`src/rtl/imem_loader.sv`:
```
// imem_loader
//   Writer side of the instruction memory. Takes a byte stream over a
//   valid/ready handshake and writes the words it carries to consecutive
//   instruction-memory addresses. A trailing checksum byte is then verified.
//   The core is held in reset for the whole load, so it only starts fetching
//   after a load that completed cleanly.
//
//   Stream: LEN_HI, LEN_LO (word count N, big-endian),
//           N x (DATA_HI, DATA_LO), CHECK (sum mod 256 of all previous bytes).
//
// Ports
//   clk, rst       clock, synchronous active-high reset
//   start          one-cycle pulse, begins a load from IDLE, DONE or ERROR
//   in_valid       in_data holds a byte
//   in_data        stream byte
//   in_ready       loader takes a byte this cycle
//   mem_wen        one-cycle instruction-memory write strobe
//   mem_addr       write address (BASE_ADDR + word index, wraps)
//   mem_wdata      write data
//   core_rst       core reset, high while loading or after a failed load
//   done           load finished with a good checksum
//   err            load failed (over-length or bad checksum)
//   words_written  number of write strobes in the current load
module imem_loader #(
  parameter int unsigned      ISIZE     = 16,
  parameter int unsigned      DSIZE     = 16,
  parameter logic [ISIZE-1:0] BASE_ADDR = '0,
  parameter int unsigned      MAX_WORDS = 256
) (
  input  logic             clk,
  input  logic             rst,
  input  logic             start,
  input  logic             in_valid,
  input  logic [7:0]       in_data,
  output logic             in_ready,
  output logic             mem_wen,
  output logic [ISIZE-1:0] mem_addr,
  output logic [DSIZE-1:0] mem_wdata,
  output logic             core_rst,
  output logic             done,
  output logic             err,
  output logic [15:0]      words_written
);

  typedef enum logic [2:0] {
    S_IDLE, S_LEN_HI, S_LEN_LO, S_DATA_HI, S_DATA_LO, S_CHECK, S_DONE, S_ERROR
  } state_t;

  state_t           state_q, state_d;
  logic [15:0]      len_q, len_d;
  logic [7:0]       hi_q, hi_d;
  logic [7:0]       sum_q, sum_d;
  logic [15:0]      words_written_q, words_written_d;
  logic             mem_wen_q, mem_wen_d;
  logic [ISIZE-1:0] mem_addr_q, mem_addr_d;
  logic [DSIZE-1:0] mem_wdata_q, mem_wdata_d;
  logic             in_ready_q, in_ready_d;
  logic             core_rst_q, core_rst_d;
  logic             done_q, done_d;
  logic             err_q, err_d;

  logic             accept;
  logic [15:0]      len_full;
  logic             loading_next;

  // in_ready is registered from the next state, so it always matches the
  // state the loader is in when the byte is sampled.
  assign accept   = in_valid & in_ready_q;
  assign len_full = {len_q[15:8], in_data};

  always_comb begin
    state_d         = state_q;
    len_d           = len_q;
    hi_d            = hi_q;
    sum_d           = sum_q;
    words_written_d = words_written_q;
    mem_wen_d       = 1'b0;
    mem_addr_d      = mem_addr_q;
    mem_wdata_d     = mem_wdata_q;

    case (state_q)
      S_IDLE, S_DONE, S_ERROR: begin
        if (start) begin
          state_d         = S_LEN_HI;
          words_written_d = 16'd0;
          sum_d           = 8'd0;
        end
      end
      S_LEN_HI: begin
        if (accept) begin
          len_d   = {in_data, 8'd0};
          sum_d   = sum_q + in_data;
          state_d = S_LEN_LO;
        end
      end
      S_LEN_LO: begin
        if (accept) begin
          len_d = len_full;
          sum_d = sum_q + in_data;
          if (32'(len_full) > MAX_WORDS) begin
            state_d = S_ERROR;
          end else if (len_full == 16'd0) begin
            state_d = S_CHECK;
          end else begin
            state_d = S_DATA_HI;
          end
        end
      end
      S_DATA_HI: begin
        if (accept) begin
          hi_d    = in_data;
          sum_d   = sum_q + in_data;
          state_d = S_DATA_LO;
        end
      end
      S_DATA_LO: begin
        if (accept) begin
          mem_wen_d       = 1'b1;
          mem_wdata_d     = DSIZE'({hi_q, in_data});
          // words_written_q is the index of the word being completed.
          mem_addr_d      = BASE_ADDR + ISIZE'(words_written_q);
          words_written_d = words_written_q + 16'd1;
          sum_d           = sum_q + in_data;
          // N <= MAX_WORDS, so the +1 cannot overflow 16 bits.
          if (words_written_q + 16'd1 == len_q) begin
            state_d = S_CHECK;
          end else begin
            state_d = S_DATA_HI;
          end
        end
      end
      S_CHECK: begin
        if (accept) begin
          state_d = (in_data == sum_q) ? S_DONE : S_ERROR;
        end
      end
      default: state_d = S_IDLE;
    endcase

    loading_next = (state_d == S_LEN_HI) || (state_d == S_LEN_LO) ||
                   (state_d == S_DATA_HI) || (state_d == S_DATA_LO) ||
                   (state_d == S_CHECK);
    in_ready_d = loading_next;
    core_rst_d = loading_next || (state_d == S_ERROR);
    done_d     = (state_d == S_DONE);
    err_d      = (state_d == S_ERROR);
  end

  always_ff @(posedge clk) begin
    if (rst) begin
      state_q         <= S_IDLE;
      len_q           <= 16'd0;
      hi_q            <= 8'd0;
      sum_q           <= 8'd0;
      words_written_q <= 16'd0;
      mem_wen_q       <= 1'b0;
      mem_addr_q      <= BASE_ADDR;
      mem_wdata_q     <= '0;
      in_ready_q      <= 1'b0;
      core_rst_q      <= 1'b0;
      done_q          <= 1'b0;
      err_q           <= 1'b0;
    end else begin
      state_q         <= state_d;
      len_q           <= len_d;
      hi_q            <= hi_d;
      sum_q           <= sum_d;
      words_written_q <= words_written_d;
      mem_wen_q       <= mem_wen_d;
      mem_addr_q      <= mem_addr_d;
      mem_wdata_q     <= mem_wdata_d;
      in_ready_q      <= in_ready_d;
      core_rst_q      <= core_rst_d;
      done_q          <= done_d;
      err_q           <= err_d;
    end
  end

  assign in_ready      = in_ready_q;
  assign mem_wen       = mem_wen_q;
  assign mem_addr      = mem_addr_q;
  assign mem_wdata     = mem_wdata_q;
  assign core_rst      = core_rst_q;
  assign done          = done_q;
  assign err           = err_q;
  assign words_written = words_written_q;

endmodule

```
`config.mk`:
```
export PLATFORM = asap7
export DESIGN_NAME = imem_loader
export DESIGN_NICKNAME = d
export VERILOG_FILES = /design/src/rtl/imem_loader.sv
export SDC_FILE = /design/constraint.sdc
export NUM_CORES = 1
export LEC_CHECK = 0
export BUFFER_PORTS_ARGS = -buffer_cell BUFx2_ASAP7_75t_R
export CAP_MARGIN = 20
export CORE_MARGIN = 1
export CORE_UTILIZATION = 60
export CORNER = BC
export CTS_BUF_LIST = BUFx4_ASAP7_75t_R BUFx8_ASAP7_75t_R
export DETAILED_ROUTE_END_ITERATION = 6
export GPL_TIMING_DRIVEN = 0
export MAX_ROUTING_LAYER = M5
export PLACE_DENSITY_LB_ADDON = 0.08
export REMOVE_ABC_BUFFERS = 1
export SLEW_MARGIN = 20
export SYNTH_ARGS = -nofsm -noshare
export SYNTH_HDL_FRONTEND = slang
export SYNTH_SLANG_ARGS = --single-unit
```
`constraint.sdc`:
```
# times in ps, capacitances in fF
create_clock -name clk -period 790 [get_ports clk]
set_input_delay 237 -clock clk [delete_from_list [all_inputs] [get_ports clk]]
set_output_delay 237 -clock clk [all_outputs]
set_load 1 [all_outputs]
```
; ---- Word-level counts from Yosys, hierarchy flattened
; Cells that the tools add are included.
[word_totals]
ff_bits = 88
latchBits = 0
mem_bits_rw = 0
mem_bits_ro = 0
inputBits = 12
output_inout_bits = 53
elab_cells = 80
n_memories = 0
[op_classes]
n_addsub = 2
mul = 0
n_div = 0
order_cmp = 1
eq_ne = 21
shift = 0
n_mux = 21
bitwise = 3
reduce_logical = 19
[ops]
columns = op, count
row1 = 16-bit case mux with 2 select lines, 2
row2 = 16-bit two-way mux, 3
row3 = 3-bit two-way mux, 9
row4 = 3-bit == test (second input constant), 8
row5 = 8-bit two-way mux, 3
row6 = 3-bit case mux with 6 select lines, 1
row7 = 16-bit by 1-bit adder with 16-bit output (second input constant), 1
row8 = 16-bit == test, 1
row9 = 16-bit by 9-bit greater-than comparator with 1-bit output (second input constant), 1
row10 = 16-bit zero test, 1
row11 = 8-bit case mux with 2 select lines, 1
row12 = 3-bit by 2-bit == test with 1-bit output (second input constant), 4
row13 = 3-bit AND reduction, 4
row14 = 8-bit adder, 1
row15 = 8-bit == test, 1
row16 = 2-bit != test (second input constant), 4
row17 = 3-bit by 1-bit == test with 1-bit output (second input constant), 2
row18 = 2-bit nonzero test, 3
row19 = 1-bit logical OR, 5
row20 = 2-bit AND reduction, 2
row21 = 4-bit OR reduction, 1
row22 = 3-bit zero test, 1
row23 = 3-bit OR reduction, 1
row24 = 1-bit two-way mux, 2
row25 = other kinds (4), 5

; ---- Logic depth before layout (Yosys ltp)
; Gate-level depths: netlist (run 1).
[logic_depth]
word_depth = 11
ltp_mapped = 15
mapped_depth_nobuf = 15

; ---- Least setup slack after synthesis (run 1)
; OpenSTA, ideal clock, no wires.
[synth_path]
kind = input-to-reg
from = in in_data[0]
to = reg sum_q[7]
arrival_time_ps = 482.9
required_time_ps = 775.0
setup_slack_ps = 292.0
cell_stages = 15
cell_sequence = BUFx2 -> NAND2x1 -> FAx1 -> INVx1 -> FAx1 -> FAx1 -> INVx1 -> FAx1 -> FAx1 -> INVx1 -> FAx1 -> XOR2x2 -> OA21x2 -> OAI22x1 -> AND2x2
[synth_between]
elab_chain_cells = 3
[synth_lines]
columns = element, line_no
row1 = "start, declared", 34  ; input logic [7:0] in_data,
row2 = 8-bit adder, n/a
row3 = 8-bit two-way mux, n/a
row4 = 8-bit case mux with 2 select lines, 81  ; case (state_q)
row5 = "end signal, assigned", 167  ; sum_q <= sum_d;
row6 = "end, declared", 52  ; logic [7:0] sum_q, sum_d;
; No other way between the ends. The select of a mux whose other input is x is not followed.
; A chain may end at the register's enable or synchronous reset.

; ---- Worst setup path after layout (run 1)
[layout_path]
from = in in_data[1]
to = reg sum_q[7]
; The elaborated chain is that of the path after synthesis.

==> flow_metrics.tcl, run 1 <==
set metrics [dict create \
    yosys_warnings 1 \
    cts_tree "done" \
    synth.lib_cells_used.distinct 35 \
    detail_route.wirelength_mm 1.340 \
    ctsResizeCount 0 \
    dieWidth_microns 12.81 \
    avgSynthCellArea_sq_um 0.1236 \
    worst-endpoint-required_ps 831 \
    drc 0 \
    htree_levels 3 \
    worstHoldPathType "flip-flop to flip-flop" \
    timing.hold.worst_path_depth 2 \
    power_leakage_uw 0.05231 \
    reg2reg_setup_slack_ps 408 \
    reg2reg_depth 6 \
    multi_input_area_sq_um 37.94 \
    drt-initial-drc-count 147 \
    layout-area-overhead-vs-synth_pct 9.114 \
    die-area_sq_um 164.0 \
    layout_setup_ws_ps 329.8 \
    critical_path.most_common_cell "FAx1_ASAP7_75t_R" \
    final_min_period_over_clock_period_pct 58.25 \
    fmax_mhz 2173 \
    synth_area_leader_cell "DFFHQNx1_ASAP7_75t_R" \
    register_bit_total_from_synthesis 88 \
    synth-async-reset-ratio_pct 0 \
    finalClockSkew_ps 3.209 \
    postSynthCellCount 567 \
    ir_drop_mv 2.312 \
    regToRegStartpoint "state_q[1]$_SDFF_PP0_" \
    finalSetupTns_ps 0 \
    timing.final.max_slew_violations 0 \
    dp.final_hpwl_microns 938 \
    worst_setup_path_start_kind "input port" \
    slew_headroom_pct 37.41 \
    critical_path.max_stage_delay_ps 25 \
    globalRoute.totalOverflow 0 \
    place.detailed.instances 675 \
    port_buffer_cells 64 \
    grt_use_total_pct 13.29 \
    timing.critical_path.arrival_ps 502 \
    drt_first_pass_iters 4 \
    post-cts-setup-buffer-count 0 \
    final-setup-viol-count 0 \
    min_delay_worst_endpoint "len_q[2]$_SDFFE_PP0P_" \
    tightest_slew_ps 200.3 \
    drt.antenna.violating_nets 0 \
    vias 5047 \
    holdBufCountCts 0 \
    timing.critical_path.to_type "flip-flop" \
    synth_top_area_share_pct 36.62 \
    floorplan.die.height_microns 12.81 \
    standard_cell_row_count 39 \
    clock_latency_ps 49 \
    p_per_area_mw_per_mm2 4074 \
    post_synth_main_area_contributors "DFFHQNx1_ASAP7_75t_R (37%), OA211x2_ASAP7_75t_R (6.8%), OA21x2_ASAP7_75t_R (6.1%)" \
    layout_min_cycle_time_ps 460.2 \
    critPathKind "input port to flip-flop" \
    hold-worst-slack_ps 50.84 \
    worstPathCellList "BUFx2 -> INVx1 -> FAx1 -> INVx1 -> FAx1 -> FAx1 -> INVx1 -> FAx1 -> FAx1 -> INVx1 -> FAx1 -> XOR2x2 -> OA21x2 -> OAI22x1 -> AND2x2" \
    core_sq_um 113.2 \
    synth_commonest_cells "DFFHQNx1_ASAP7_75t_R (88), INVx1_ASAP7_75t_R (86), OA21x2_ASAP7_75t_R (42), OA211x2_ASAP7_75t_R (41), AO21x1_ASAP7_75t_R (40)" \
    synthFlopType "DFFHQNx1_ASAP7_75t_R" \
    grt_setup_unrepaired "no" \
    clk_pin_slew_ps 20 \
    cap_violations 0 \
    dp_worst_setup_slack_ps 273.4 \
    synth_seq_area_share_pct 36.62 \
    viasPerCell 7.304 \
    routabilityCongestion 0.5986 \
    endpoints_failing_hold 0 \
    clkSinkCount 88 \
    pin_count_of_the_biggest_net_entering_global_routing 37 \
    sequential_cell_area_sq_um 25.66 \
    grt_pass1_wl_mm 2.179 \
    fin_total_pwr_uw 311.5 \
    critical-path-slowest-cell "XOR2x2_ASAP7_75t_R" \
    outcome "finished clean" \
    cts-root-to-sink-buffers 2 \
    drive_gt1_share_pct 36.87 \
    final.fill_count 603 \
    path_max_fanout 6 \
    reg2reg_to "words_written[12]$_SDFFE_PP0P_" \
    cts-buffers-inserted 9 \
    most_frequent_cell_after_synthesis "DFFHQNx1_ASAP7_75t_R" \
    nNetsFinal 626 \
    final_cells 691 \
    number_of_global_route_vias_before_repair 4665 \
    avgRoutedWirePerCell_microns 1.939 \
    worst_hold_startpoint "len_q[2]$_SDFFE_PP0P_" \
    floorplan.initialDensity_pct 61.92 \
    clockRootBuffer "BUFx4_ASAP7_75t_R" \
    top_level_ports 65 \
    syn_area_sq_um 70.07 \
    num_antenna_cells 0 \
]
critical path: cells and delay by family:
family,cells,cell delay [ps]
xor+xnor,1,25
compound gates,2,27
buf+inv,5,71
fa+ha+maj,6,119
simple gates,1,18
cells by family (layout without fill, tap and decap cells):
logic type | Yosys count | count (layout) | synth area share [%]
buffers and inverters | 122 | 168 | 9.238
and+or+nand+nor | 169 | 169 | 21.76
adders and majority gates | 6 | 6 | 1.748
DFF | 88 | 88 | 36.62
AOI/OAI and AO/OA | 153 | 153 | 23.97
xor gates and xnor gates | 29 | 29 | 6.658
per-stage QoR:
step	area, sq um	util, %
after floorplan	67.36	-
after global placement	74.30	65.66
after detailed placement	74.65	65.97
after CTS	76.46	67.57
after global routing	76.46	67.57
final	76.46	67.57
power by group:
part	leakage (uW)	internal (uW)	switching (uW)
clock network	0.00121	37.6	62.1
logic	0.0366	16.5	21.8
registers	0.0145	170	3.14
final cells by class:
class	count	share of cell area (%)
repair buffers	66	6.560
well taps	78	2.975
flip-flops and latches	88	33.56
clock buffers	10	1.430
clock inverters	6	0.9344
multi-input cells	357	49.62
inverters	86	4.920
sequential cells by signal, indices dropped and copies added (netlist names):
signal         count
words_written     16
mem_wen            1
state_q            3
err                1
in_ready           1
done               1
sum_q              8
hi_q               8
mem_wdata         16
mem_addr          16
core_rst           1
len_q             16
layer usage:
layer	wire length (microns)	up-vias	part of all wire, %	global-route usage (%)
M7	0	-	0	-
M6	0	0	0	-
M5	45	0	3.4	3.712
M4	105	57	7.8	2.283
M3	647	282	48	19.78
M2	542	2742	40	24.12
M1	-	1966	-	-
cells in the final DEF, fill, tap and decap left out, drive strengths merged, types with 2 or more instances in the layout:
cell and n:
INV 91, DFFHQN 88, BUF 76, OA21 42, OA211 41, AO21 41
NAND2 38, NOR2 36, OR3 30, AND3 19, AND2 18, XOR2 15
XNOR2 14, OR4 12, AOI21 8, OAI22 7, OR2 6, FA 6
AND4 5, OR5 4, OAI21 3, AO32 3, AO211 2
how the worst max path moves through the flow:
stage / cells after the start / from / slack [ps] / endpoint
floorplan: 14 / in_data[1] / 311 / sum_q[7]$_SDFFE_PP0P_
global placement: 3 / rst / 266 / mem_wdata[14]$_SDFFE_PP0P_
detailed placement: 15 / in_data[1] / 273 / sum_q[7]$_SDFFE_PP0P_
CTS: 15 / in_data[1] / 330 / sum_q[7]$_SDFFE_PP0P_
global route: 15 / in_data[1] / 324 / sum_q[7]$_SDFFE_PP0P_
finish: 15 / in_data[1] / 330 / sum_q[7]$_SDFFE_PP0P_
No activity file was read; power rests on OpenSTA's default activity.
==> inputs of run 2 (changes only) <==
CORE_UTILIZATION = 54   (was 60)
clock period = 390 ps   (was 790 ps; I/O delays follow)
==> run 2 against run 1 <==
  * Flip-flop and latch count did not move
  * Die area is 9.3% higher
  * Critical path type is now flip-flop to flip-flop
  * Largest cell class unchanged
  * Clock skew grew 0.25 ps
  * Largest power group unchanged
==> flow_metrics.tcl, run 2 (synthesis gave the netlist of run 1 again) <==
set metrics [dict create \
    finish.instance_area_sq_um 76.62 \
    ir_drop_mv 3.171 \
    place.detailed.instances 679 \
    post-cts-setup-buffer-count 0 \
    die-area_sq_um 179.3 \
    worst_setup_path_start_kind "flip-flop" \
    timing.critical_path.to "words_written[12]$_SDFFE_PP0P_" \
    worst-endpoint-required_ps 436 \
    reg2reg_to "words_written[12]$_SDFFE_PP0P_" \
    dp_worst_setup_slack_ps -5.921 \
    finalClockSkew_ps 3.464 \
    drt.antenna.violating_nets 0 \
    routabilityCongestion 0.5644 \
    cts-root-to-sink-buffers 2 \
    nNetsFinal 626 \
    finalSetupTns_ps 0 \
    layout_common_cells "DFFHQNx1_ASAP7_75t_R (88), INVx1_ASAP7_75t_R (86), BUFx2_ASAP7_75t_R (64)" \
    clockRootBuffer "BUFx4_ASAP7_75t_R" \
    final_cells 695 \
    dp.final_hpwl_microns 968 \
    clkSinkCount 88 \
    holdBufCountCts 0 \
    power_leakage_uw 0.05238 \
    standard_cell_row_count 41 \
    tightest_slew_ps 165.1 \
    ctsResizeCount 0 \
    final_min_period_over_clock_period_pct 88.85 \
    layout-area-overhead-vs-synth_pct 9.343 \
    worstHoldPathType "flip-flop to flip-flop" \
    drt_first_pass_iters 4 \
    port_buffer_cells 64 \
    fmax_mhz 2886 \
    cts_tree "done" \
    reg2reg_setup_slack_ps 44 \
    critical_path.max_stage_delay_ps 86 \
    mostFrequentLayoutCell "DFFHQNx1_ASAP7_75t_R" \
    outcome "finished clean" \
    grt_use_total_pct 12.63 \
    cts-buffers-inserted 9 \
    htree_levels 3 \
    number_of_global_route_vias_before_repair 4670 \
    drive_gt1_share_pct 37.03 \
    top_level_ports 65 \
    floorplan.initialDensity_pct 55.82 \
    critPathLaunch "state_q[1]$_SDFF_PP0_" \
    final-setup-viol-count 0 \
    detail_route.wirelength_mm 1.378 \
    dpl_cell_area_sq_um 74.77 \
    layout_min_cycle_time_ps 346.5 \
    critical-path-slowest-cell "NAND2x2_ASAP7_75t_R" \
    timing.critical_path.to_type "flip-flop" \
    clock_latency_ps 50 \
    pin_count_of_the_biggest_net_entering_global_routing 37 \
    path_max_fanout 36 \
    clk_pin_slew_ps 22 \
    worst-path-buf-inv 0 \
    avgRoutedWirePerCell_microns 1.983 \
    vias 4976 \
    slew_headroom_pct 48.41 \
    globalRoute.totalOverflow 0 \
    num_antenna_cells 0 \
    endpoints_failing_hold 0 \
    timing.final.max_slew_violations 0 \
    timing.critical_path.arrival_ps 392 \
    grt_pass1_wl_mm 2.249 \
    reg2reg_depth 6 \
    worst-path-stages 6 \
    worstPathCellList "NAND2x1 -> NOR2x1 -> NAND2x2 -> OA21x2 -> OA21x2 -> NOR2x1" \
    critPathTopFamily "simple AND/OR/NAND/NOR gates" \
    viasPerCell 7.160 \
    core_sq_um 125.5 \
    fin_total_pwr_uw 632.0 \
    critPathKind "flip-flop to flip-flop" \
    p_per_area_mw_per_mm2 8248 \
    drc 0 \
    grt_setup_unrepaired "no" \
    regToRegStartpoint "state_q[1]$_SDFF_PP0_" \
    drt-initial-drc-count 111 \
    cap_violations 0 \
    layout_setup_ws_ps 43.50 \
    dieWidth_microns 13.39 \
    floorplan.die.height_microns 13.39 \
]
==> run 2: changes by cell type in the layout (fill, tap and decap cells not counted) <==
cell and delta:
BUFx8_ASAP7_75t_R -1, NAND2x2_ASAP7_75t_R +1, INVx3_ASAP7_75t_R +2, INVx2_ASAP7_75t_R -2, NAND2x1_ASAP7_75t_R -1, INVx5_ASAP7_75t_R +1, INVx6_ASAP7_75t_R +1, INVx4_ASAP7_75t_R -1
==> run 2: how the worst min path moves through the flow <==
| stage | end | startpoint | cells past startpoint |
|---|---|---|---|
| 3_3_place_gp | sum_q[0]$_SDFFE_PP0P_ | sum_q[0]$_SDFFE_PP0P_ | 2 |
| 4_1_cts | sum_q[0]$_SDFFE_PP0P_ | sum_q[0]$_SDFFE_PP0P_ | 2 |
| 5_1_grt | sum_q[0]$_SDFFE_PP0P_ | sum_q[0]$_SDFFE_PP0P_ | 2 |
| 2_1_floorplan | sum_q[0]$_SDFFE_PP0P_ | sum_q[0]$_SDFFE_PP0P_ | 2 |
| 6_report | sum_q[0]$_SDFFE_PP0P_ | sum_q[0]$_SDFFE_PP0P_ | 2 |
| 3_5_place_dp | sum_q[0]$_SDFFE_PP0P_ | sum_q[0]$_SDFFE_PP0P_ | 2 |
==> run 2: power breakdown <==
| part | internal (uW) | switching, uW |
|---|---|---|
| Clock | 69.0 | 134 |
| Sequential | 345 | 6.26 |
| Combinational | 33.4 | 44.4 |
==> run 2: layout make-up <==
| class | instances | area (sq um) |
|---|---|---|
| fill | 727 | 48.92 |
| tap | 82 | 2.391 |
| inverter | 86 | 3.762 |
| multi-input combinational | 357 | 38.00 |
| sequential | 88 | 25.66 |
| clock inverter | 7 | 0.8748 |
| clock buffer | 9 | 0.9185 |
| timing repair buffer | 66 | 5.016 |
==> run 2: stage by stage <==
stage,hold slack (ps),util (%)
floorplan,48.36,-
global placement,49.71,59.28
detailed placement,50.30,59.56
CTS,50.72,60.99
global route,52.87,61.03
finish,50.56,61.03
==> run 2: tightest hold or removal path: cells and delay by family (launching register included) <==
kind           cells  cell delay, ps
AO/OA/AOI/OAI      2              21
flip-flops         1              43
==> run 2: layer usage <==
layer / GRT usage [%] / wire length (microns) / up-vias
M1: - / - / 1966
M4: 1.806 / 87 / 60
M7: - / 0 / -
M2: 23.31 / 583 / 2692
M3: 19.07 / 667 / 258
M6: - / 0 / 0
M5: 3.051 / 40 / 0
==> inputs of run 3 (changes only) <==
clock period = 290 ps   (was 390 ps; I/O delays follow)
==> run 3 against run 2 <==
  * The flow now finishes with violations (setup timing)
  * Via count grew 3.9%
  * Global-route usage up 0.42 points
  * Flip-flop and latch count unchanged
  * Hold slack improved by 0.52 ps
  * Clock power rose by 35%
  * Cell count is 3.2% higher
  * Worst setup slack worse by 51 ps
==> flow_metrics.tcl, run 3 (synthesis gave the netlist of run 1 again) <==
set metrics [dict create \
    outcome "finished, violations left" \
    failing_checks "setup timing" \
    timing.final.max_slew_violations 0 \
    power_leakage_uw 0.05687 \
    m3_wirelength_microns 703 \
    cts-root-to-sink-buffers 2 \
    globalRoute.totalOverflow 0 \
    floorplan.initialDensity_pct 55.82 \
    drt_first_pass_iters 4 \
    finish.instance_area_sq_um 79.17 \
    vias 5171 \
    avgRoutedWirePerCell_microns 2.015 \
    detail_route.wirelength_mm 1.445 \
    critPathKind "input port to flip-flop" \
    drc 0 \
    clk_pin_slew_ps 21 \
    path_max_fanout 8 \
    critical_path.most_common_cell "FAx1_ASAP7_75t_R" \
    top_level_ports 65 \
    viasPerCell 7.212 \
    dpl_cell_area_sq_um 74.77 \
    layout-area-overhead-vs-synth_pct 12.98 \
    hold-worst-slack_ps 51.08 \
    layout_setup_ws_ps -7.727 \
    worst-path-buf-inv 4 \
    drt-initial-drc-count 117 \
    grt_setup_unrepaired "yes" \
    dieWidth_microns 13.39 \
    place.detailed.instances 679 \
    final-setup-viol-count 1 \
    reg2reg_depth 15 \
    worstPathCellList "BUFx6f -> NAND2x2 -> FAx1 -> INVx1 -> FAx1 -> FAx1 -> INVx1 -> FAx1 -> FAx1 -> INVx1 -> FAx1 -> XOR2x2 -> OA21x2 -> OAI22x1 -> AND2x2" \
    critical-path-slowest-cell "XOR2x2_ASAP7_75t_R" \
    die-area_sq_um 179.3 \
    standard_cell_row_count 41 \
    p_per_area_mw_per_mm2 10780 \
    critical_path.max_stage_delay_ps 26 \
    holdBufCountCts 0 \
    grt_pass1_wl_mm 2.310 \
    worst-endpoint-required_ps 331 \
    critPathTopFamily "adder cells" \
    layout_common_cells "INVx1_ASAP7_75t_R (84), DFFHQNx1_ASAP7_75t_R (81), BUFx2_ASAP7_75t_R (62)" \
    mostFrequentLayoutCell "INVx1_ASAP7_75t_R" \
    layout_min_cycle_time_ps 297.7 \
    ir_drop_mv 4.268 \
    tightest_slew_ps 134.4 \
    num_antenna_cells 0 \
    timing.critical_path.to_type "flip-flop" \
    worst_hold_startpoint "words_written[15]$_SDFFE_PP0P_" \
    reg2reg_setup_slack_ps -7 \
    regToRegStartpoint "sum_q[0]$_SDFFE_PP0P_" \
    grt_use_total_pct 13.05 \
    cts_tree "done" \
    routabilityCongestion 0.5644 \
    final_min_period_over_clock_period_pct 102.7 \
    number_of_global_route_vias_before_repair 4737 \
    wl_m2_microns 589 \
    fmax_mhz 3359 \
    worstHoldPathType "flip-flop to flip-flop" \
    worst_setup_path_start_kind "input port" \
    timing.critical_path.arrival_ps 339 \
    cts-buffers-inserted 9 \
    drive_gt1_share_pct 41.10 \
    clock_latency_ps 50 \
    timing.hold.worst_path_depth 2 \
    final_cells 717 \
    reg2reg_to "sum_q[7]$_SDFFE_PP0P_" \
    pin_count_of_the_biggest_net_entering_global_routing 32 \
    slew_headroom_pct 58.01 \
    nNetsFinal 648 \
    htree_levels 3 \
    clkSinkCount 88 \
    dp.final_hpwl_microns 968 \
    cap_violations 0 \
    drt.antenna.violating_nets 0 \
    clockRootBuffer "BUFx4_ASAP7_75t_R" \
    dp_worst_setup_slack_ps -91.68 \
    dr_wl_m4_microns 112 \
    finalClockSkew_ps 3.475 \
    port_buffer_cells 64 \
    min_delay_worst_endpoint "words_written[15]$_SDFFE_PP0P_" \
    core_sq_um 125.5 \
    floorplan.die.height_microns 13.39 \
    endpoints_failing_hold 0 \
]
-- run 3: changes by cell type in the layout (fill, tap and decap cells not counted), sizes merged --
cell and change:
NAND2 +1, BUF +21
-- run 3: power breakdown --
group	leakage (uW)	total [uW]	internal [uW]	switching [uW]
combinational	0.0408	107	45.9	61.3
sequential	0.0148	472	463	8.45
clock	0.00120	274	92.9	181
total	0.0569	853	602	251
-- run 3: layout make-up --
class | instances | area, sq um
clock buffer | 9 | 0.9185
fill | 728 | 46.36
multi-input combinational | 358 | 38.33
timing repair buffer | 87 | 7.086
tap | 82 | 2.391
sequential | 88 | 25.76
clock inverter | 7 | 0.8748
inverter | 86 | 3.805
-- run 3: timing repair --
item / 4_1_cts / 5_1_grt
endpoints found under the setup margin: 52 / 9
gates cloned: 1 / 0
setup buffers: 6 / 15
pin swaps: 10 / 8
resized for setup: 17 / 4
-- run 3: worst max-delay path by stage --
stage | startpoint | end | slack, ps | cells after the start
2_1_floorplan | in_data[1] | sum_q[7]$_SDFFE_PP0P_ | -39 | 14
3_3_place_gp | state_q[1]$_SDFF_PP0_ | words_written[13]$_SDFFE_PP0P_ | -90 | 6
3_5_place_dp | state_q[1]$_SDFF_PP0_ | words_written[12]$_SDFFE_PP0P_ | -92 | 6
4_1_cts | sum_q[0]$_SDFFE_PP0P_ | sum_q[7]$_SDFFE_PP0P_ | -10 | 15
5_1_grt | sum_q[0]$_SDFFE_PP0P_ | sum_q[7]$_SDFFE_PP0P_ | -18 | 15
6_report | in_data[0] | sum_q[7]$_SDFFE_PP0P_ | -8 | 15
-- run 3: metal layers --
metal / up-vias / track usage (%) / part of all wire (%)
M1: 2011 / - / -
M2: 2800 / 24.03 / 41
M3: 305 / 19.86 / 49
M4: 55 / 1.806 / 7.8
M5: 0 / 3.051 / 2.7
M6: 0 / - / 0
M7: - / - / 0
-- run 3: stage by stage --
step	TNS (ps)	utilization (%)	total power, uW
after floorplan	-163.8	-	567.6
after global placement	-5192	59.28	592.5
after detailed placement	-3126	59.56	594.9
after CTS	-10.15	61.88	855.4
after global routing	-22.03	63.07	874.5
final	-7.727	63.07	853.1
-- run 3: worst min-delay path, cell delays in order (launching register included) --
cell and delay [ps]:
DFFHQNx1_ASAP7_75t_R 43, AO21x1_ASAP7_75t_R 14, AOI21x1_ASAP7_75t_R 7
